`src/rtl/ds_reg_bridge_if.sv`:
```
// Host-side pin bundle of the delta-sigma register bridge.
interface ds_reg_bridge_if #(
  parameter int ADDR_BITS = 3
);
  logic [7:0]           data_in;
  logic [ADDR_BITS-1:0] addr_in;
  logic                 sel_in;
  logic                 strobe_in;
  logic [7:0]           rd_data;
  logic                 ack_toggle;
  logic                 err;

  modport master (
    output data_in, addr_in, sel_in, strobe_in,
    input  rd_data, ack_toggle, err
  );

  modport slave (
    input  data_in, addr_in, sel_in, strobe_in,
    output rd_data, ack_toggle, err
  );
endinterface

```
`src/rtl/ds_reg_bridge.sv`:
```
// Byte-serial host writes from async pins assembled into DATA_W-bit words and
// committed to a small register file with auto-increment, self-clear and readback.
module ds_reg_bridge_cell #(
  parameter int                DATA_W  = 16,
  parameter logic [DATA_W-1:0] RST_VAL = '0,
  parameter logic [DATA_W-1:0] MASK    = '0
) (
  input  logic              clk,
  input  logic              reset,
  input  logic              wr_en,
  input  logic [DATA_W-1:0] wr_data,
  input  logic              clr,
  output logic [DATA_W-1:0] q
);
  // A commit in the same cycle as a clear wins, unmasked.
  always_ff @(posedge clk) begin
    if (reset)      q <= RST_VAL;
    else if (wr_en) q <= wr_data;
    else if (clr)   q <= q & ~MASK;
  end
endmodule

module ds_reg_bridge #(
  parameter int DATA_W      = 16,
  parameter int NUM_REGS    = 3,
  parameter int ADDR_BITS   = 3,
  parameter int SYNC_STAGES = 2,
  parameter logic [NUM_REGS*DATA_W-1:0] RESET_VALUES = '0,
  parameter logic [NUM_REGS*DATA_W-1:0] CLEAR_MASK   = '0
) (
  input  logic                         clk,
  input  logic                         reset,
  ds_reg_bridge_if.slave               host,
  input  logic [NUM_REGS-1:0]          clear_event,
  output logic [NUM_REGS*DATA_W-1:0]   regs_out,
  output logic [NUM_REGS-1:0]          write_pulse
);
  localparam int BYTES = DATA_W / 8;
  localparam int IDX_W = (BYTES > 1) ? $clog2(BYTES) : 1;
  localparam logic [IDX_W-1:0]     LAST_IDX  = IDX_W'(BYTES - 1);
  localparam logic [ADDR_BITS-1:0] LAST_ADDR = ADDR_BITS'(NUM_REGS - 1);
  localparam logic [ADDR_BITS:0]   NREGS     = (ADDR_BITS + 1)'(NUM_REGS);

  typedef enum logic {IDLE, COLLECT} state_t;

  // Chains and strobe_prev run through reset so no phantom edge appears on release.
  logic [SYNC_STAGES-1:0] sel_sync, strobe_sync;
  logic sel_s, strobe_s, strobe_prev, byte_ev;

  always_ff @(posedge clk) begin
    sel_sync    <= {sel_sync[SYNC_STAGES-2:0], host.sel_in};
    strobe_sync <= {strobe_sync[SYNC_STAGES-2:0], host.strobe_in};
    strobe_prev <= strobe_s;
  end

  assign sel_s    = sel_sync[SYNC_STAGES-1];
  assign strobe_s = strobe_sync[SYNC_STAGES-1];
  assign byte_ev  = strobe_s ^ strobe_prev;

  state_t                          state, state_nx;
  logic [IDX_W-1:0]                byte_idx, byte_idx_nx;
  logic [ADDR_BITS-1:0]            cur_addr, cur_addr_nx, wr_addr, ra;
  logic                            first_word, first_word_nx;
  logic [DATA_W-1:0]               shadow, shadow_nx, word, rd_word;
  logic                            wr_ok, commit, err_set;
  logic                            err_q, ack_q;
  logic [7:0]                      rd_q, rd_nx;
  logic [NUM_REGS-1:0]             wp_nx;
  logic [NUM_REGS-1:0][DATA_W-1:0] regs;

  always_comb begin
    state_nx      = state;
    byte_idx_nx   = byte_idx;
    cur_addr_nx   = cur_addr;
    first_word_nx = first_word;
    shadow_nx     = shadow;
    commit        = 1'b0;
    err_set       = 1'b0;
    // Start address is taken live from the pins on the first byte of a frame.
    wr_addr = (byte_idx == '0 && first_word) ? host.addr_in : cur_addr;
    word    = shadow;
    word[{byte_idx, 3'b000} +: 8] = host.data_in;
    wr_ok   = {1'b0, wr_addr} < NREGS;
    case (state)
      IDLE: begin
        byte_idx_nx = '0;
        if (sel_s) begin
          state_nx      = COLLECT;
          first_word_nx = 1'b1;
        end
      end
      COLLECT: begin
        if (!sel_s) begin
          state_nx    = IDLE;
          byte_idx_nx = '0;
          err_set     = (byte_idx != '0);
        end else if (byte_ev) begin
          shadow_nx = word;
          if (byte_idx == LAST_IDX) begin
            byte_idx_nx   = '0;
            first_word_nx = 1'b0;
            commit        = wr_ok;
            err_set       = !wr_ok;
            cur_addr_nx   = (wr_addr == LAST_ADDR) ? '0 : wr_addr + 1'b1;
          end else begin
            byte_idx_nx = byte_idx + 1'b1;
            cur_addr_nx = wr_addr;
          end
        end
      end
      default: state_nx = IDLE;
    endcase
  end

  always_comb begin
    wp_nx   = '0;
    rd_word = '0;
    ra      = (state == COLLECT) ? cur_addr : host.addr_in;
    for (int i = 0; i < NUM_REGS; i++) begin
      wp_nx[i] = commit && (wr_addr == ADDR_BITS'(i));
      if (ra == ADDR_BITS'(i)) rd_word = regs[i];
    end
    rd_nx = rd_word[{byte_idx, 3'b000} +: 8];
  end

  always_ff @(posedge clk) begin
    if (reset) begin
      state       <= IDLE;
      byte_idx    <= '0;
      cur_addr    <= '0;
      first_word  <= 1'b0;
      shadow      <= '0;
      err_q       <= 1'b0;
      ack_q       <= 1'b0;
      rd_q        <= '0;
      write_pulse <= '0;
    end else begin
      state       <= state_nx;
      byte_idx    <= byte_idx_nx;
      cur_addr    <= cur_addr_nx;
      first_word  <= first_word_nx;
      shadow      <= shadow_nx;
      err_q       <= err_q | err_set;
      ack_q       <= ack_q ^ commit;
      rd_q        <= rd_nx;
      write_pulse <= wp_nx;
    end
  end

  for (genvar g = 0; g < NUM_REGS; g++) begin : g_reg
    ds_reg_bridge_cell #(
      .DATA_W  (DATA_W),
      .RST_VAL (RESET_VALUES[g*DATA_W +: DATA_W]),
      .MASK    (CLEAR_MASK[g*DATA_W +: DATA_W])
    ) u_cell (
      .clk     (clk),
      .reset   (reset),
      .wr_en   (wp_nx[g]),
      .wr_data (word),
      .clr     (clear_event[g]),
      .q       (regs[g])
    );
    assign regs_out[g*DATA_W +: DATA_W] = regs[g];
  end

  assign host.rd_data    = rd_q;
  assign host.ack_toggle = ack_q;
  assign host.err        = err_q;
endmodule

```
`src/flat_wrapper.sv`:
```
// flat-port wrapper written by rule: the top's interface ports become plain ports
module ds_reg_bridge_flat 
#(
  parameter int DATA_W      = 16,
  parameter int NUM_REGS    = 3,
  parameter int ADDR_BITS   = 3,
  parameter int SYNC_STAGES = 2,
  parameter logic [NUM_REGS*DATA_W-1:0] RESET_VALUES = '0,
  parameter logic [NUM_REGS*DATA_W-1:0] CLEAR_MASK   = '0
)
  (clk, reset, clear_event, regs_out, write_pulse, host_data_in, host_addr_in, host_sel_in, host_strobe_in, host_rd_data, host_ack_toggle, host_err);
  ds_reg_bridge_if #(.ADDR_BITS(ADDR_BITS)) host_i ();
  input  logic clk;
  input  logic reset;
  input  logic [NUM_REGS-1:0] clear_event;
  output logic [NUM_REGS*DATA_W-1:0] regs_out;
  output logic [NUM_REGS-1:0] write_pulse;
  input wire logic [$bits(host_i.data_in)-1:0] host_data_in;
  input wire logic [$bits(host_i.addr_in)-1:0] host_addr_in;
  input wire logic [$bits(host_i.sel_in)-1:0] host_sel_in;
  input wire logic [$bits(host_i.strobe_in)-1:0] host_strobe_in;
  output wire logic [$bits(host_i.rd_data)-1:0] host_rd_data;
  output wire logic [$bits(host_i.ack_toggle)-1:0] host_ack_toggle;
  output wire logic [$bits(host_i.err)-1:0] host_err;
  assign host_i.data_in = host_data_in;
  assign host_i.addr_in = host_addr_in;
  assign host_i.sel_in = host_sel_in;
  assign host_i.strobe_in = host_strobe_in;
  assign host_rd_data = host_i.rd_data;
  assign host_ack_toggle = host_i.ack_toggle;
  assign host_err = host_i.err;
  ds_reg_bridge #(.DATA_W(DATA_W), .NUM_REGS(NUM_REGS), .ADDR_BITS(ADDR_BITS), .SYNC_STAGES(SYNC_STAGES), .RESET_VALUES(RESET_VALUES), .CLEAR_MASK(CLEAR_MASK)) u_core (.clk(clk), .reset(reset), .host(host_i), .clear_event(clear_event), .regs_out(regs_out), .write_pulse(write_pulse));
endmodule
```
`config.mk`:
```
export PLATFORM = ihp-sg13g2
export DESIGN_NAME = ds_reg_bridge_flat
export DESIGN_NICKNAME = d
export VERILOG_FILES = /design/src/rtl/ds_reg_bridge_if.sv /design/src/rtl/ds_reg_bridge.sv /design/src/flat_wrapper.sv
export SDC_FILE = /design/constraint.sdc
export NUM_CORES = 1
export LEC_CHECK = 0
export BUFFER_PORTS_ARGS = -buffer_cell sg13g2_buf_2
export CAP_MARGIN = 20
export CELL_PAD_IN_SITES_DETAIL_PLACEMENT = 1
export CELL_PAD_IN_SITES_GLOBAL_PLACEMENT = 1
export CORE_MARGIN = 22
export CORE_UTILIZATION = 45
export CTS_CLUSTER_DIAMETER = 100
export DETAILED_ROUTE_END_ITERATION = 6
export PLACE_DENSITY = 0.92
export REMOVE_ABC_BUFFERS = 1
export SLEW_MARGIN = 0
export SYNTH_ARGS = -nofsm -noshare
export SYNTH_HDL_FRONTEND = slang
export SYNTH_SLANG_ARGS = --single-unit
```
`constraint.sdc`:
```
create_clock -name clk -period 1.7 [get_ports clk]
set_clock_uncertainty 0.1 [all_clocks]
set_input_delay 0.255 -clock clk [delete_from_list [all_inputs] [get_ports clk]]
set_output_delay 0.255 -clock clk [all_outputs]
set_load 0.02 [all_outputs]
```
* Yosys cells after proc, flatten, opt, wreduce, memory -nomap -nowiden *
Index checks and enable logic that the tools add are counted.

operators by class
  add/sub/neg operators = 3
  $lt $le $gt $ge = 1
  equal/unequal tests = 9
  shift operators = 3
  mux-type cells = 26
  bitwise logic cells = 5
  reduce and logical (&&, ||, !) cells = 9

operators by type and width
  kind                                                         number
  two-way mux 16 bit                                           3
  bitwise mux 16 bit                                           1
  two-way mux 1 bit                                            16
  variable shift 8 x 6 -> 16 bit (first input constant)        1
  variable part select 16 x 5 -> 8 bit                         1
  variable part select 8 x 6 -> 16 bit                         1
  two-way mux 3 bit                                            4
  == test 3 x 1 -> 1 bit (second input constant)               2
  == test 3 x 2 -> 1 bit (second input constant)               2
  logical NOT 3 bit                                            2
  != test 2 x 1 -> 1 bit (second input constant)               3
  negator 4 -> 6 bit                                           1
  logical AND 1 bit                                            4
  one-hot mux 1 bit (2 select lines)                           2
  AND reduction 4 bit                                          1
  adder 3 x 1 -> 3 bit (second input constant)                 1
  less-than comparator 3 x 2 -> 1 bit (second input constant)  1
  != test 3 bit (second input constant)                        1
  AND reduction 3 bit                                          1
  != test 2 bit (second input constant)                        1
  inverter 1 bit                                               2
  XOR 1 bit                                                    2
  adder 1 bit (second input constant)                          1
  logical NOT 1 bit                                            1
  OR 1 bit                                                     1

word-level totals
  bits in registers = 88
  input bits = 18
  logic and storage cells = 71

* Depth between registers and ports, before layout *
Gate-level depths: netlist of run 1.

  depth in word-level cells = 10
  depth in mapped cells = 9

* Modules after synthesis *
A second synthesis of run 1 with hierarchy kept.

second synthesis, totals
  cells, all modules = 449
  area total of the unflattened synthesis = 8081.1 um^2

by module, submodules not included
  module              instances  cells each  area an instance (um^2)  seq. area each (um^2)
  ds_reg_bridge       1          242         4113.1                   1959.6
  ds_reg_bridge_cell  3          69          1322.7                   783.8

* Worst setup path before layout of run 1 *
OpenSTA, ideal clock, no wires.

  path type = reg2reg
  start point = register u_core.byte_idx
  end point = register u_core.g_reg[1].u_cell.q[5]
  setup time = 0.127 ns
  arrival time = 1.150 ns
  path slack = 0.322 ns
  stages on the path, launching flop included = 9
  path buffers = 3
  cells stage by stage = dfrbpq_1 buf_4 nor2b_1 buf_2 mux2_1 nor4_2 buf_8 nor2_2 nor3_2

on the way
  longest elaborated chain between the ends = 9
  elaborated cells between the ends (all ways) = 14
  classes of those cells = add/sub: 1; order compare: 1; eq/ne: 1; shift: 2; mux: 6; bitwise: 1; reduce/logical: 2

RTL lines
  element                              RTL line              source
  from (decl)                          ds_reg_bridge.sv:61   logic [IDX_W-1:0] byte_idx, byte_idx_nx;
  from (signal assigned)               ds_reg_bridge.sv:139  byte_idx <= byte_idx_nx;
  inverter 1 bit                       ds_reg_bridge.sv:80   wr_addr = (byte_idx == '0 && first_word) ? host.addr_in : cur_addr;
  logical AND 1 bit                    ds_reg_bridge.sv:80
  two-way mux 3 bit                    ds_reg_bridge.sv:80
  less-than comparator 3 x 2 -> 1 bit  ds_reg_bridge.sv:83   wr_ok = {1'b0, wr_addr} < NREGS;
  two-way mux 1 bit                    ds_reg_bridge.sv:99   if (byte_idx == LAST_IDX) begin
  two-way mux 1 bit                    ds_reg_bridge.sv:97   end else if (byte_ev) begin
  two-way mux 1 bit                    ds_reg_bridge.sv:93   if (!sel_s) begin
  two-way mux 1 bit                    ds_reg_bridge.sv:84   case (state)
  logical AND 1 bit                    ds_reg_bridge.sv:120  wp_nx[i] = commit && (wr_addr == ADDR_BITS'(i));
  to (signal assigned)                 ds_reg_bridge.sv:18   else if (wr_en) q <= wr_data;
  to (signal assigned)                 ds_reg_bridge.sv:19   else if (clr) q <= q & ~MASK;
  to (decl)                            ds_reg_bridge.sv:13   output logic [DATA_W-1:0] q

Parallel ways exist; a longest one is shown, timed or not.
A chain may end at the register's enable or synchronous reset.

* Final worst setup path of run 1 *
  start point = register u_core.byte_idx
  end point = register u_core.g_reg[1].u_cell.q[10]

The elaborated chain is that of the path after synthesis.

==> impl_metrics.py, run 1 <==
metrics = {
    "run_status": {
        "outcome": "finished, violations left",
        "violations": "fanout limit",
    },
    "clocking": {
        "cts_setup_buffers": 0,
        "htree_levels": 4,
        "clock_latency_ns": 0.34,
        "cts_tree": "built",
        "cts_buffers": 17,
        "path_clk_slew_ns": 0.04,
        "cts_root_buffer": "buf_4",
        "cts_sinks": 88,
        "cts_max_path_buffers": 2,
    },
    "critical_path": {
        "worst-path-buf-inv": 4,
        "slowest_delay_ns": 0.26,
        "crit_required_ns": 1.82,
        "crit_type": "reg2reg",
        "critPathSlowestCell": "dfrbpq_1",
        "cp-end-kind": "register",
        "cp_cell_sequence": "buf_1, buf_1, buf_1, buf_2, mux2_1, nor2_1, nor3_2",
        "cp.arrival_ns": 1.71,
        "worstSetupStartpointType": "register",
        "cp_max_fo": 8,
        "crit_top_cell": "buf_1",
        "cp_top_family": "buffers and inverters",
    },
    "synth": {
        "synth_comb_area_leader": "simple AND/OR/NAND/NOR gates",
        "ys_seq_area_share_pct": 53.9,
        "ys_warn_count": 1,
        "syn_inst": 467,
        "synthXorXnorAreaFrac_pct": 0.544,
        "syn_area_per_cell_um2": 17.1,
        "syn-cell-area_mm2": 0.00801,
        "synth_cell_type_count": 30,
        "synthSimpleGateAreaFrac_pct": 26.5,
        "muxShareOfSynthArea_pct": 5.44,
        "synth_compound_area_share_pct": 9.06,
        "ys_ff_latch": 88,
    },
    "layout": {
        "fill_cells": 1234,
        "area_growth_pct": 23.9,
        "nNetsFinal": 689,
        "layout-drive-gt1-share_pct": 19.4,
        "insertedDiodeCount": 0,
        "utilization_pct": 56.4,
        "layout.cells.non_filler": 677,
    },
    "route": {
        "drt-pass1-iter-count": 4,
        "drc_errors": 0,
        "vias": 3993,
        "wire_per_inst_um": 29.2,
        "drtAntennaViolNets": 0,
        "routed_via_density": 5.90,
        "drt-initial-drc-count": 250,
        "wl_um": 19800,
    },
    "floorplanning": {
        "top_level_ports": 79,
        "die_h_um": 177,
        "die_w_um": 177,
        "start_util_pct": 45.5,
        "fp-row-count": 35,
        "taps": 0,
        "dieArea_mm2": 0.0315,
        "core_area_mm2": 0.0176,
    },
    "run": {
        "cap_viol_max_count": 0,
    },
    "timing": {
        "setup_violations": 0,
        "period_needed_ns": 1.59,
        "timing.hold.ws_ns": 0.0221,
        "timing.setup.tns_ns": 0,
        "hold_viol": 0,
        "period_share_pct": 93.8,
        "fmax_ghz": 0.627,
        "setup_slack_ns": 0.106,
        "drv_fanout": 1,
        "worst_pin_slew_ns": 0.391,
        "drv_slew": 0,
        "rsz0062_at_grt": "no",
        "slew_headroom_pct": 84.4,
    },
    "power": {
        "ir_worst_vdd_uv": 4380,
        "leakage_uw": 0.449,
        "power.density_mw_per_mm2": 432,
    },
    "placed_design": {
        "place_congestion": 0.491,
        "place_inst": 647,
        "dpl_worst_slack_ns": 0.101,
        "dp_hpwl_um": 15400,
        "portBuffers": 75,
    },
    "hold_path": {
        "hold_path_class": "in2reg",
    },
    "global_routing": {
        "antenna_found_initial": 0,
        "grt_max_degree": 17,
        "grt_overflow": 0,
        "grt_pass1_vias": 4096,
        "track_usage_pct": 8.71,
        "grt_pass1_wl_um": 30300,
    },
}
==> power breakdown <==
part	internal [µW]	switching, µW	total, µW
registers	2810	8.54	2820
logic	60.4	126	186
clock network	725	554	1280
==> state kept, by name, summed over array words and instances (netlist names) <==
register and count:
u_core.strobe_prev 1, u_core.host.err 1, u_core.first_word 1, u_core.byte_idx 1
u_core.host.ack_toggle 1, u_core.sel_sync 2, u_core.strobe_sync 2, u_core.write_pulse 3
u_core.host.rd_data 8, u_core.shadow 16, u_core.cur_addr 3, u_core.g.u_cell.q 48
u_core.state 1
==> cells by family (layout without fill, tap and decap cells) <==
| logic type | Yosys count | in the layout |
|---|---|---|
| multiplexers | 24 | 24 |
| other | 1 | 88 |
| AND/OR/NAND/NOR | 236 | 236 |
| AO/OA/AOI/OAI | 72 | 72 |
| buffers and inverters | 43 | 166 |
| XOR/XNOR | 3 | 3 |
| flip-flops | 88 | 88 |
==> placed cells by master (no fill, tap or decap) <==
cell type,instances
nor2_2,10
inv_1,16
or2_1,1
nor2b_1,7
a22oi_1,17
tiehi,88
nor3_1,33
dlygate4sd3_1,5
nor2_1,98
a21oi_1,29
nor4_2,2
a21o_1,1
xnor2_1,2
nand3_1,5
buf_4,2
nand2_1,35
nor3_2,20
buf_8,16
and2_1,3
nand4_1,3
or3_1,1
nor2b_2,1
dfrbpq_1,88
xor2_1,1
a221oi_1,7
buf_1,47
mux2_1,24
nand3b_1,2
and4_1,3
buf_2,80
o21ai_1,18
nand2b_1,12
==> tightest hold or removal path, delay by kind of cell <==
| family | cells | cell delay [ns] |
|---|---|---|
| buf+inv | 1 | 0.08 |
| compound gates | 1 | 0.05 |
| simple gates | 1 | 0.04 |
==> Yosys cell counts <==
cell / number / share of area [%]
xnor2_1: 2 / 0.36
buf_2: 5 / 0.57
tiehi: 1 / 0.091
nor4_2: 2 / 0.54
or3_1: 1 / 0.16
nand2b_1: 12 / 1.4
mux2_1: 24 / 5.4
or2_1: 1 / 0.11
nand2_1: 35 / 3.2
nor2b_1: 8 / 0.91
and2_1: 3 / 0.34
nand3_1: 5 / 0.57
a22oi_1: 17 / 2.3
nor3_2: 20 / 4.1
inv_1: 8 / 0.54
a21o_1: 1 / 0.16
o21ai_1: 18 / 2.0
nor2_2: 10 / 1.4
xor2_1: 1 / 0.18
nand4_1: 3 / 0.41
nand3b_1: 2 / 0.32
buf_1: 25 / 2.3
a221oi_1: 7 / 1.3
buf_4: 3 / 0.54
a21oi_1: 29 / 3.3
and4_1: 3 / 0.54
dfrbpq_1: 88 / 54
buf_8: 2 / 0.59
nor3_1: 33 / 3.7
nor2_1: 98 / 8.9
==> layout make-up <==
class / instances / area, µm² / share of cell area (%)
sequential: 88 / 4310 / 43.5
tie: 88 / 639 / 6.44
multi-input combinational: 335 / 3330 / 33.6
inverter: 8 / 43.5 / 0.439
clock buffer: 17 / 392 / 3.95
clock inverter: 8 / 43.5 / 0.439
timing repair buffer: 133 / 1160 / 11.7
==> metal layers <==
layer   wire length (µm)  track usage [%]  vias up
Metal5                19                0        -
Metal4               859            0.262        2
Metal3              7800             12.1      124
Metal2             11100             23.9     1874
Metal1                 -                -     1993
==> worst paths after layout <==
path / startpoint / to / slack [ns] / cells after the start
setup reg to reg: u_core.byte_idx$_SDFFE_PP0P_ / u_core.g_reg[1].u_cell.q[10]$_SDFFE_PP0P_ / 0.11 / 7
hold reg to reg: u_core.sel_sync[0]$_DFF_P_ / u_core.sel_sync[1]$_DFF_P_ / 0.10 / 0
hold / removal: host_data_in[7] / u_core.shadow[7]$_SDFFE_PP0P_ / 0.02 / 3
setup / recovery: u_core.byte_idx$_SDFFE_PP0P_ / u_core.g_reg[1].u_cell.q[10]$_SDFFE_PP0P_ / 0.11 / 7
==> repair_timing <==
action	CTS	global route
hold buffers	3	2
hold endpoints to repair	3	4
resized for setup	0	3
endpoints found under the setup margin	0	13
==> metrics by stage <==
step	total power, µW	cell area (µm²)
floorplan	2940	8320
global placement	3020	9400
detailed placement	3020	9400
CTS	4290	9880
global route	4400	9920
finish	4290	9920
(Power assumes the default switching activity.)
==> run 2, diff against run 1 <==
--- a/config.mk
+++ b/config.mk
@@ -13,7 +13,7 @@
 export CORE_UTILIZATION = 45
 export CTS_CLUSTER_DIAMETER = 100
 export DETAILED_ROUTE_END_ITERATION = 6
-export PLACE_DENSITY = 0.92
+export PLACE_DENSITY = 0.85
 export REMOVE_ABC_BUFFERS = 1
 export SLEW_MARGIN = 0
 export SYNTH_ARGS = -nofsm -noshare
==> run 2 against run 1 <==
  * The run still ends with fanout limit unresolved
  * Maximum frequency is 2.4% higher
  * Die area is the same
  * Register-to-register slack improved by 0.04 ns
  * Non-clock buffer count down 3
  * Critical path type unchanged
  * Largest cell class unchanged
==> impl_metrics.py, run 2 (synthesis results as in run 1) <==
metrics = {
    "route": {
        "drt-pass1-iter-count": 4,
        "routed_via_density": 5.81,
        "drt-initial-drc-count": 217,
        "drtAntennaViolNets": 0,
        "drc_errors": 0,
        "wl_um": 19300,
        "wire_per_inst_um": 28.6,
        "vias": 3914,
    },
    "run": {
        "cap_viol_max_count": 0,
    },
    "hold_path": {
        "holdPathStages": 3,
        "hp-start": "host_data_in[1]",
        "whs_endpoint": "u_core.shadow[9]$_SDFFE_PP0P_",
        "hold_path_class": "in2reg",
    },
    "floorplanning": {
        "die_h_um": 177,
        "die_w_um": 177,
        "start_util_pct": 45.5,
        "top_level_ports": 79,
        "core_area_mm2": 0.0176,
        "dieArea_mm2": 0.0315,
        "taps": 0,
        "fp-row-count": 35,
    },
    "timing": {
        "worst_pin_slew_ns": 0.403,
        "hold_viol": 0,
        "drv_fanout": 1,
        "setup_violations": 0,
        "slew_headroom_pct": 83.9,
        "period_share_pct": 91.6,
        "timing.hold.ws_ns": 0.0179,
        "period_needed_ns": 1.56,
        "rsz0062_at_grt": "no",
        "drv_slew": 0,
        "fmax_ghz": 0.642,
    },
    "critical_path": {
        "timing.rr.start": "u_core.byte_idx$_SDFFE_PP0P_",
        "crit_type": "reg2reg",
        "cp.arrival_ns": 1.67,
        "cp-end-kind": "register",
        "r2r_setup_slack_ns": 0.14,
        "cp_max_fo": 8,
        "crit_required_ns": 1.82,
        "r2r-end": "u_core.g_reg[1].u_cell.q[5]$_SDFFE_PP0P_",
        "r2r_cells": 7,
        "worstSetupStartpointType": "register",
    },
    "layout": {
        "most-common-layout-cells": "98 x nor2_1, 88 x dfrbpq_1, 88 x tiehi",
        "final_common_cell": "nor2_1",
        "area_growth_pct": 23.5,
        "largest_register": "u_core.g.u_cell.q",
        "nNetsFinal": 686,
        "largest_reg_flops": 48,
        "fill_cells": 1211,
        "layout.cells.non_filler": 674,
        "stdcell_area_mm2": 0.00989,
        "insertedDiodeCount": 0,
        "layout-drive-gt1-share_pct": 19.4,
    },
    "global_routing": {
        "antenna_found_initial": 0,
        "grt_overflow": 0,
        "grt_pass1_vias": 4071,
        "grt_pass1_wl_um": 29200,
        "track_usage_pct": 8.40,
        "grt_max_degree": 17,
    },
    "power": {
        "power.total_uw": 4270,
        "leakage_uw": 0.455,
        "power.density_mw_per_mm2": 432,
        "ir_worst_vdd_uv": 3580,
    },
    "placed_design": {
        "place_congestion": 0.497,
        "portBuffers": 75,
        "place_inst": 644,
        "dp_hpwl_um": 15000,
        "placed_cell_area_mm2": 0.00937,
    },
    "clocking": {
        "cts_buffers": 17,
        "cts_max_path_buffers": 2,
        "path_clk_slew_ns": 0.04,
        "cts_root_buffer": "buf_4",
        "htree_levels": 4,
        "cts_tree": "built",
        "cts_sinks": 88,
        "clock_latency_ns": 0.34,
    },
    "run_status": {
        "outcome": "finished, violations left",
        "violations": "fanout limit",
    },
}
[run 2: power by group]
group          switching [µW]  internal, µW  total [µW]
Sequential               7.81          2810        2820
Clock                     545           724        1270
Combinational             123          56.5         180
[run 2: per-stage QoR]
stage	TNS, ns	util [%]	setup slack [ns]
after floorplan	-23.43	-	-0.617
after global placement	0	53.2	0.139
after detailed placement	0	53.2	0.0240
after CTS	0	55.9	0.0387
after global routing	0	56.2	0.0239
final	0	56.2	0.143
[run 2: worst max-delay path by stage]
stage / from / to / slack [ns]
floorplan: u_core.byte_idx$_SDFFE_PP0P_ / u_core.g_reg[1].u_cell.q[0]$_SDFFE_PP0P_ / -0.62
global placement: u_core.byte_idx$_SDFFE_PP0P_ / u_core.g_reg[0].u_cell.q[13]$_SDFFE_PP0P_ / 0.14
detailed placement: u_core.byte_idx$_SDFFE_PP0P_ / u_core.g_reg[1].u_cell.q[2]$_SDFFE_PP0P_ / 0.02
CTS: u_core.byte_idx$_SDFFE_PP0P_ / u_core.g_reg[1].u_cell.q[4]$_SDFFE_PP0P_ / 0.04
global route: u_core.byte_idx$_SDFFE_PP0P_ / u_core.g_reg[0].u_cell.q[13]$_SDFFE_PP0P_ / 0.02
finish: u_core.byte_idx$_SDFFE_PP0P_ / u_core.g_reg[1].u_cell.q[5]$_SDFFE_PP0P_ / 0.14
[run 2: layout make-up]
cell class              instances  area, µm²  area share [%]
tie cells                      88        639            6.46
multi-input cells             335       3330            33.7
flip-flops and latches         88       4310            43.6
repair buffers                130       1130            11.4
clock inverters                 8       43.5           0.440
inverters                       8       43.5           0.440
clock buffers                  17        392            3.96
[run 2: worst max-delay path: stages, from the launching register on]
cell      delay [ns]
dfrbpq_1        0.26
buf_2           0.17
buf_1           0.14
buf_1           0.20
buf_1           0.20
mux2_1          0.23
nor2_1          0.09
nor3_2          0.04
[run 2: what timing repair did]
item,in CTS,in global routing
pin swaps,0,2
setup endpoints to repair,1,29
setup buffers,0,2
hold buffers,2,1
gates resized for setup,1,2
hold endpoints to repair,2,1
[run 2: routing by layer]
layer	routed length [µm]	GRT usage, %	vias up
Metal5	9	0	-
Metal4	865	0.233	2
Metal3	7980	12.2	120
Metal2	10400	22.5	1803
Metal1	-	-	1989
==> run 3, diff against run 2 <==
--- a/config.mk
+++ b/config.mk
@@ -11,6 +11,7 @@
 export CELL_PAD_IN_SITES_GLOBAL_PLACEMENT = 1
 export CORE_MARGIN = 22
 export CORE_UTILIZATION = 45
+export CTS_BUF_LIST = sg13g2_buf_16
 export CTS_CLUSTER_DIAMETER = 100
 export DETAILED_ROUTE_END_ITERATION = 6
 export PLACE_DENSITY = 0.85
==> run 3 against run 2 <==
  * The flow still finishes with violations (fanout limit)
  * Sequential share of layout area is 1.3 points lower
  * Die area stayed put
  * Final cell count is 0.74% lower
  * Wire length is 1.8% higher
  * Sequential cell count stayed put
  * Total power is 20% higher
  * Critical path type unchanged
  * Largest cell class unchanged
==> impl_metrics.py, run 3 (synthesis results as in run 1) <==
metrics = {
    "run_status": {
        "outcome": "finished, violations left",
        "violations": "fanout limit",
    },
    "layout": {
        "most-common-layout-cells": "98 x nor2_1, 88 x dfrbpq_1, 88 x tiehi",
        "final_common_cell": "nor2_1",
        "fill_cells": 1196,
        "insertedDiodeCount": 0,
        "utilization_pct": 57.9,
        "area_growth_pct": 27.3,
        "layout-drive-gt1-share_pct": 19.3,
        "largest_reg_flops": 48,
        "largest_register": "u_core.g.u_cell.q",
        "nNetsFinal": 681,
    },
    "timing": {
        "hold_viol": 0,
        "setup_violations": 0,
        "worst_pin_slew_ns": 0.401,
        "timing.setup.tns_ns": 0,
        "drv_slew": 0,
        "fmax_ghz": 0.613,
        "setup_slack_ns": 0.0688,
        "period_needed_ns": 1.63,
        "rsz0062_at_grt": "no",
        "slew_headroom_pct": 84.0,
        "period_share_pct": 96.0,
        "drv_fanout": 1,
    },
    "critical_path": {
        "worstSetupStartpointType": "register",
        "r2r_cells": 7,
        "timing.rr.start": "u_core.byte_idx$_SDFFE_PP0P_",
        "cp-end-kind": "register",
        "worst-path-buf-inv": 4,
        "cp_top_family": "buffers and inverters",
        "slowest_delay_ns": 0.25,
        "r2r-end": "u_core.g_reg[1].u_cell.q[5]$_SDFFE_PP0P_",
        "cp.arrival_ns": 1.62,
        "crit_type": "reg2reg",
        "cp_max_fo": 8,
        "r2r_setup_slack_ns": 0.07,
        "cp_cell_sequence": "buf_2, buf_1, buf_1, buf_1, mux2_1, nor2_1, nor3_2",
        "critPathSlowestCell": "dfrbpq_1",
        "crit_top_cell": "buf_1",
        "crit_required_ns": 1.69,
    },
    "power": {
        "p_sw_share_pct": 15.4,
        "ir_worst_vdd_uv": 5630,
        "power.density_mw_per_mm2": 503,
        "p_sw_uw": 791,
        "combPwrFrac_pct": 3.5,
        "power_frac_seq_pct": 55.3,
        "p_clk_share_pct": 41.3,
        "p_int_uw": 4330,
        "power.total_uw": 5120,
        "leakage_uw": 0.445,
    },
    "hold_path": {
        "whs_endpoint": "u_core.sel_sync[0]$_DFF_P_",
        "hp-start": "host_sel_in",
        "hold_path_class": "in2reg",
        "holdPathStages": 1,
    },
    "run": {
        "cap_viol_max_count": 0,
    },
    "route": {
        "routed_via_density": 5.78,
        "drc_errors": 0,
        "wire_per_inst_um": 29.3,
        "drt-pass1-iter-count": 4,
        "vias": 3866,
        "wl_um": 19600,
        "drtAntennaViolNets": 0,
        "drt-initial-drc-count": 178,
    },
    "clocking": {
        "clock_latency_ns": 0.21,
        "cts_buffers": 17,
        "path_clk_slew_ns": 0.02,
        "cts_tree": "built",
        "cts_sinks": 88,
        "cts_setup_buffers": 0,
        "cts_max_path_buffers": 2,
        "htree_levels": 4,
        "cts_root_buffer": "buf_16",
    },
    "placed_design": {
        "dpl_worst_slack_ns": 0.0240,
        "dp_hpwl_um": 15000,
        "place_congestion": 0.497,
        "portBuffers": 75,
    },
    "floorplanning": {
        "die_w_um": 177,
        "fp-row-count": 35,
        "die_h_um": 177,
        "top_level_ports": 79,
        "dieArea_mm2": 0.0315,
        "core_area_mm2": 0.0176,
        "taps": 0,
        "start_util_pct": 45.5,
    },
    "global_routing": {
        "grt_max_degree": 17,
        "antenna_found_initial": 0,
        "grt_pass1_wl_um": 30200,
        "grt_overflow": 0,
        "grt_pass1_vias": 4174,
        "track_usage_pct": 8.68,
    },
}
run 3: final cells by class:
cell class	count	area (µm²)	share of cell area [%]
clock buffer	17	771	7.57
multi-input combinational	335	3330	32.7
inverter	8	43.5	0.427
timing repair buffer	125	1050	10.3
tie	88	639	6.27
sequential	88	4310	42.3
clock inverter	8	43.5	0.427
run 3: layer usage:
layer / global-route usage, % / wire (µm) / up-vias
Metal4: 0.189 / 462 / 0
Metal3: 12.8 / 8210 / 72
Metal2: 22.9 / 10900 / 1810
Metal5: 0 / 0 / -
Metal1: - / - / 1984
run 3: worst max-delay path by stage:
| stage | from | to | slack (ns) | cells past startpoint |
|---|---|---|---|---|
| 5_1_grt | u_core.byte_idx$_SDFFE_PP0P_ | u_core.g_reg[0].u_cell.q[13]$_SDFFE_PP0P_ | 0.005 | 7 |
| 3_5_place_dp | u_core.byte_idx$_SDFFE_PP0P_ | u_core.g_reg[1].u_cell.q[2]$_SDFFE_PP0P_ | 0.02 | 6 |
| 4_1_cts | u_core.byte_idx$_SDFFE_PP0P_ | u_core.g_reg[1].u_cell.q[5]$_SDFFE_PP0P_ | 0.02 | 7 |
| 6_report | u_core.byte_idx$_SDFFE_PP0P_ | u_core.g_reg[1].u_cell.q[5]$_SDFFE_PP0P_ | 0.07 | 7 |
| 2_1_floorplan | u_core.byte_idx$_SDFFE_PP0P_ | u_core.g_reg[1].u_cell.q[0]$_SDFFE_PP0P_ | -0.62 | 4 |
| 3_3_place_gp | u_core.byte_idx$_SDFFE_PP0P_ | u_core.g_reg[0].u_cell.q[13]$_SDFFE_PP0P_ | 0.14 | 7 |
run 3: power by group through the flow:
stage | logic [µW] | registers, µW | clock network (µW)
floorplan | 83.1 | 2860 | 0
global placement | 164 | 2850 | 0
detailed placement | 169 | 2850 | 0
CTS | 171 | 2830 | 2150
global route | 197 | 2830 | 2220
finish | 178 | 2830 | 2110
run 3: worst reg2reg max path, stage by stage (launching register included):
cell      delay [ns]
dfrbpq_1        0.25
buf_2           0.18
buf_1           0.14
buf_1           0.20
buf_1           0.21
mux2_1          0.25
nor2_1          0.12
nor3_2          0.06
run 3: through the flow:
step | area [µm²] | instances | hold WS [ns]
after global routing | 10200 | 669 | 0.00209
after global placement | 9370 | 644 | 0.0847
after detailed placement | 9370 | 644 | 0.0880
after CTS | 10200 | 669 | 0.00441
final | 10200 | 669 | 0.0287
after floorplan | 8320 | 519 | 0.0836
run 3: what timing repair did:
| action | CTS | global route |
|---|---|---|
| hold buffers | 0 | 0 |
| pin swaps | 0 | 0 |
| endpoints found under the setup margin | 1 | 34 |
| gates resized for setup | 1 | 2 |
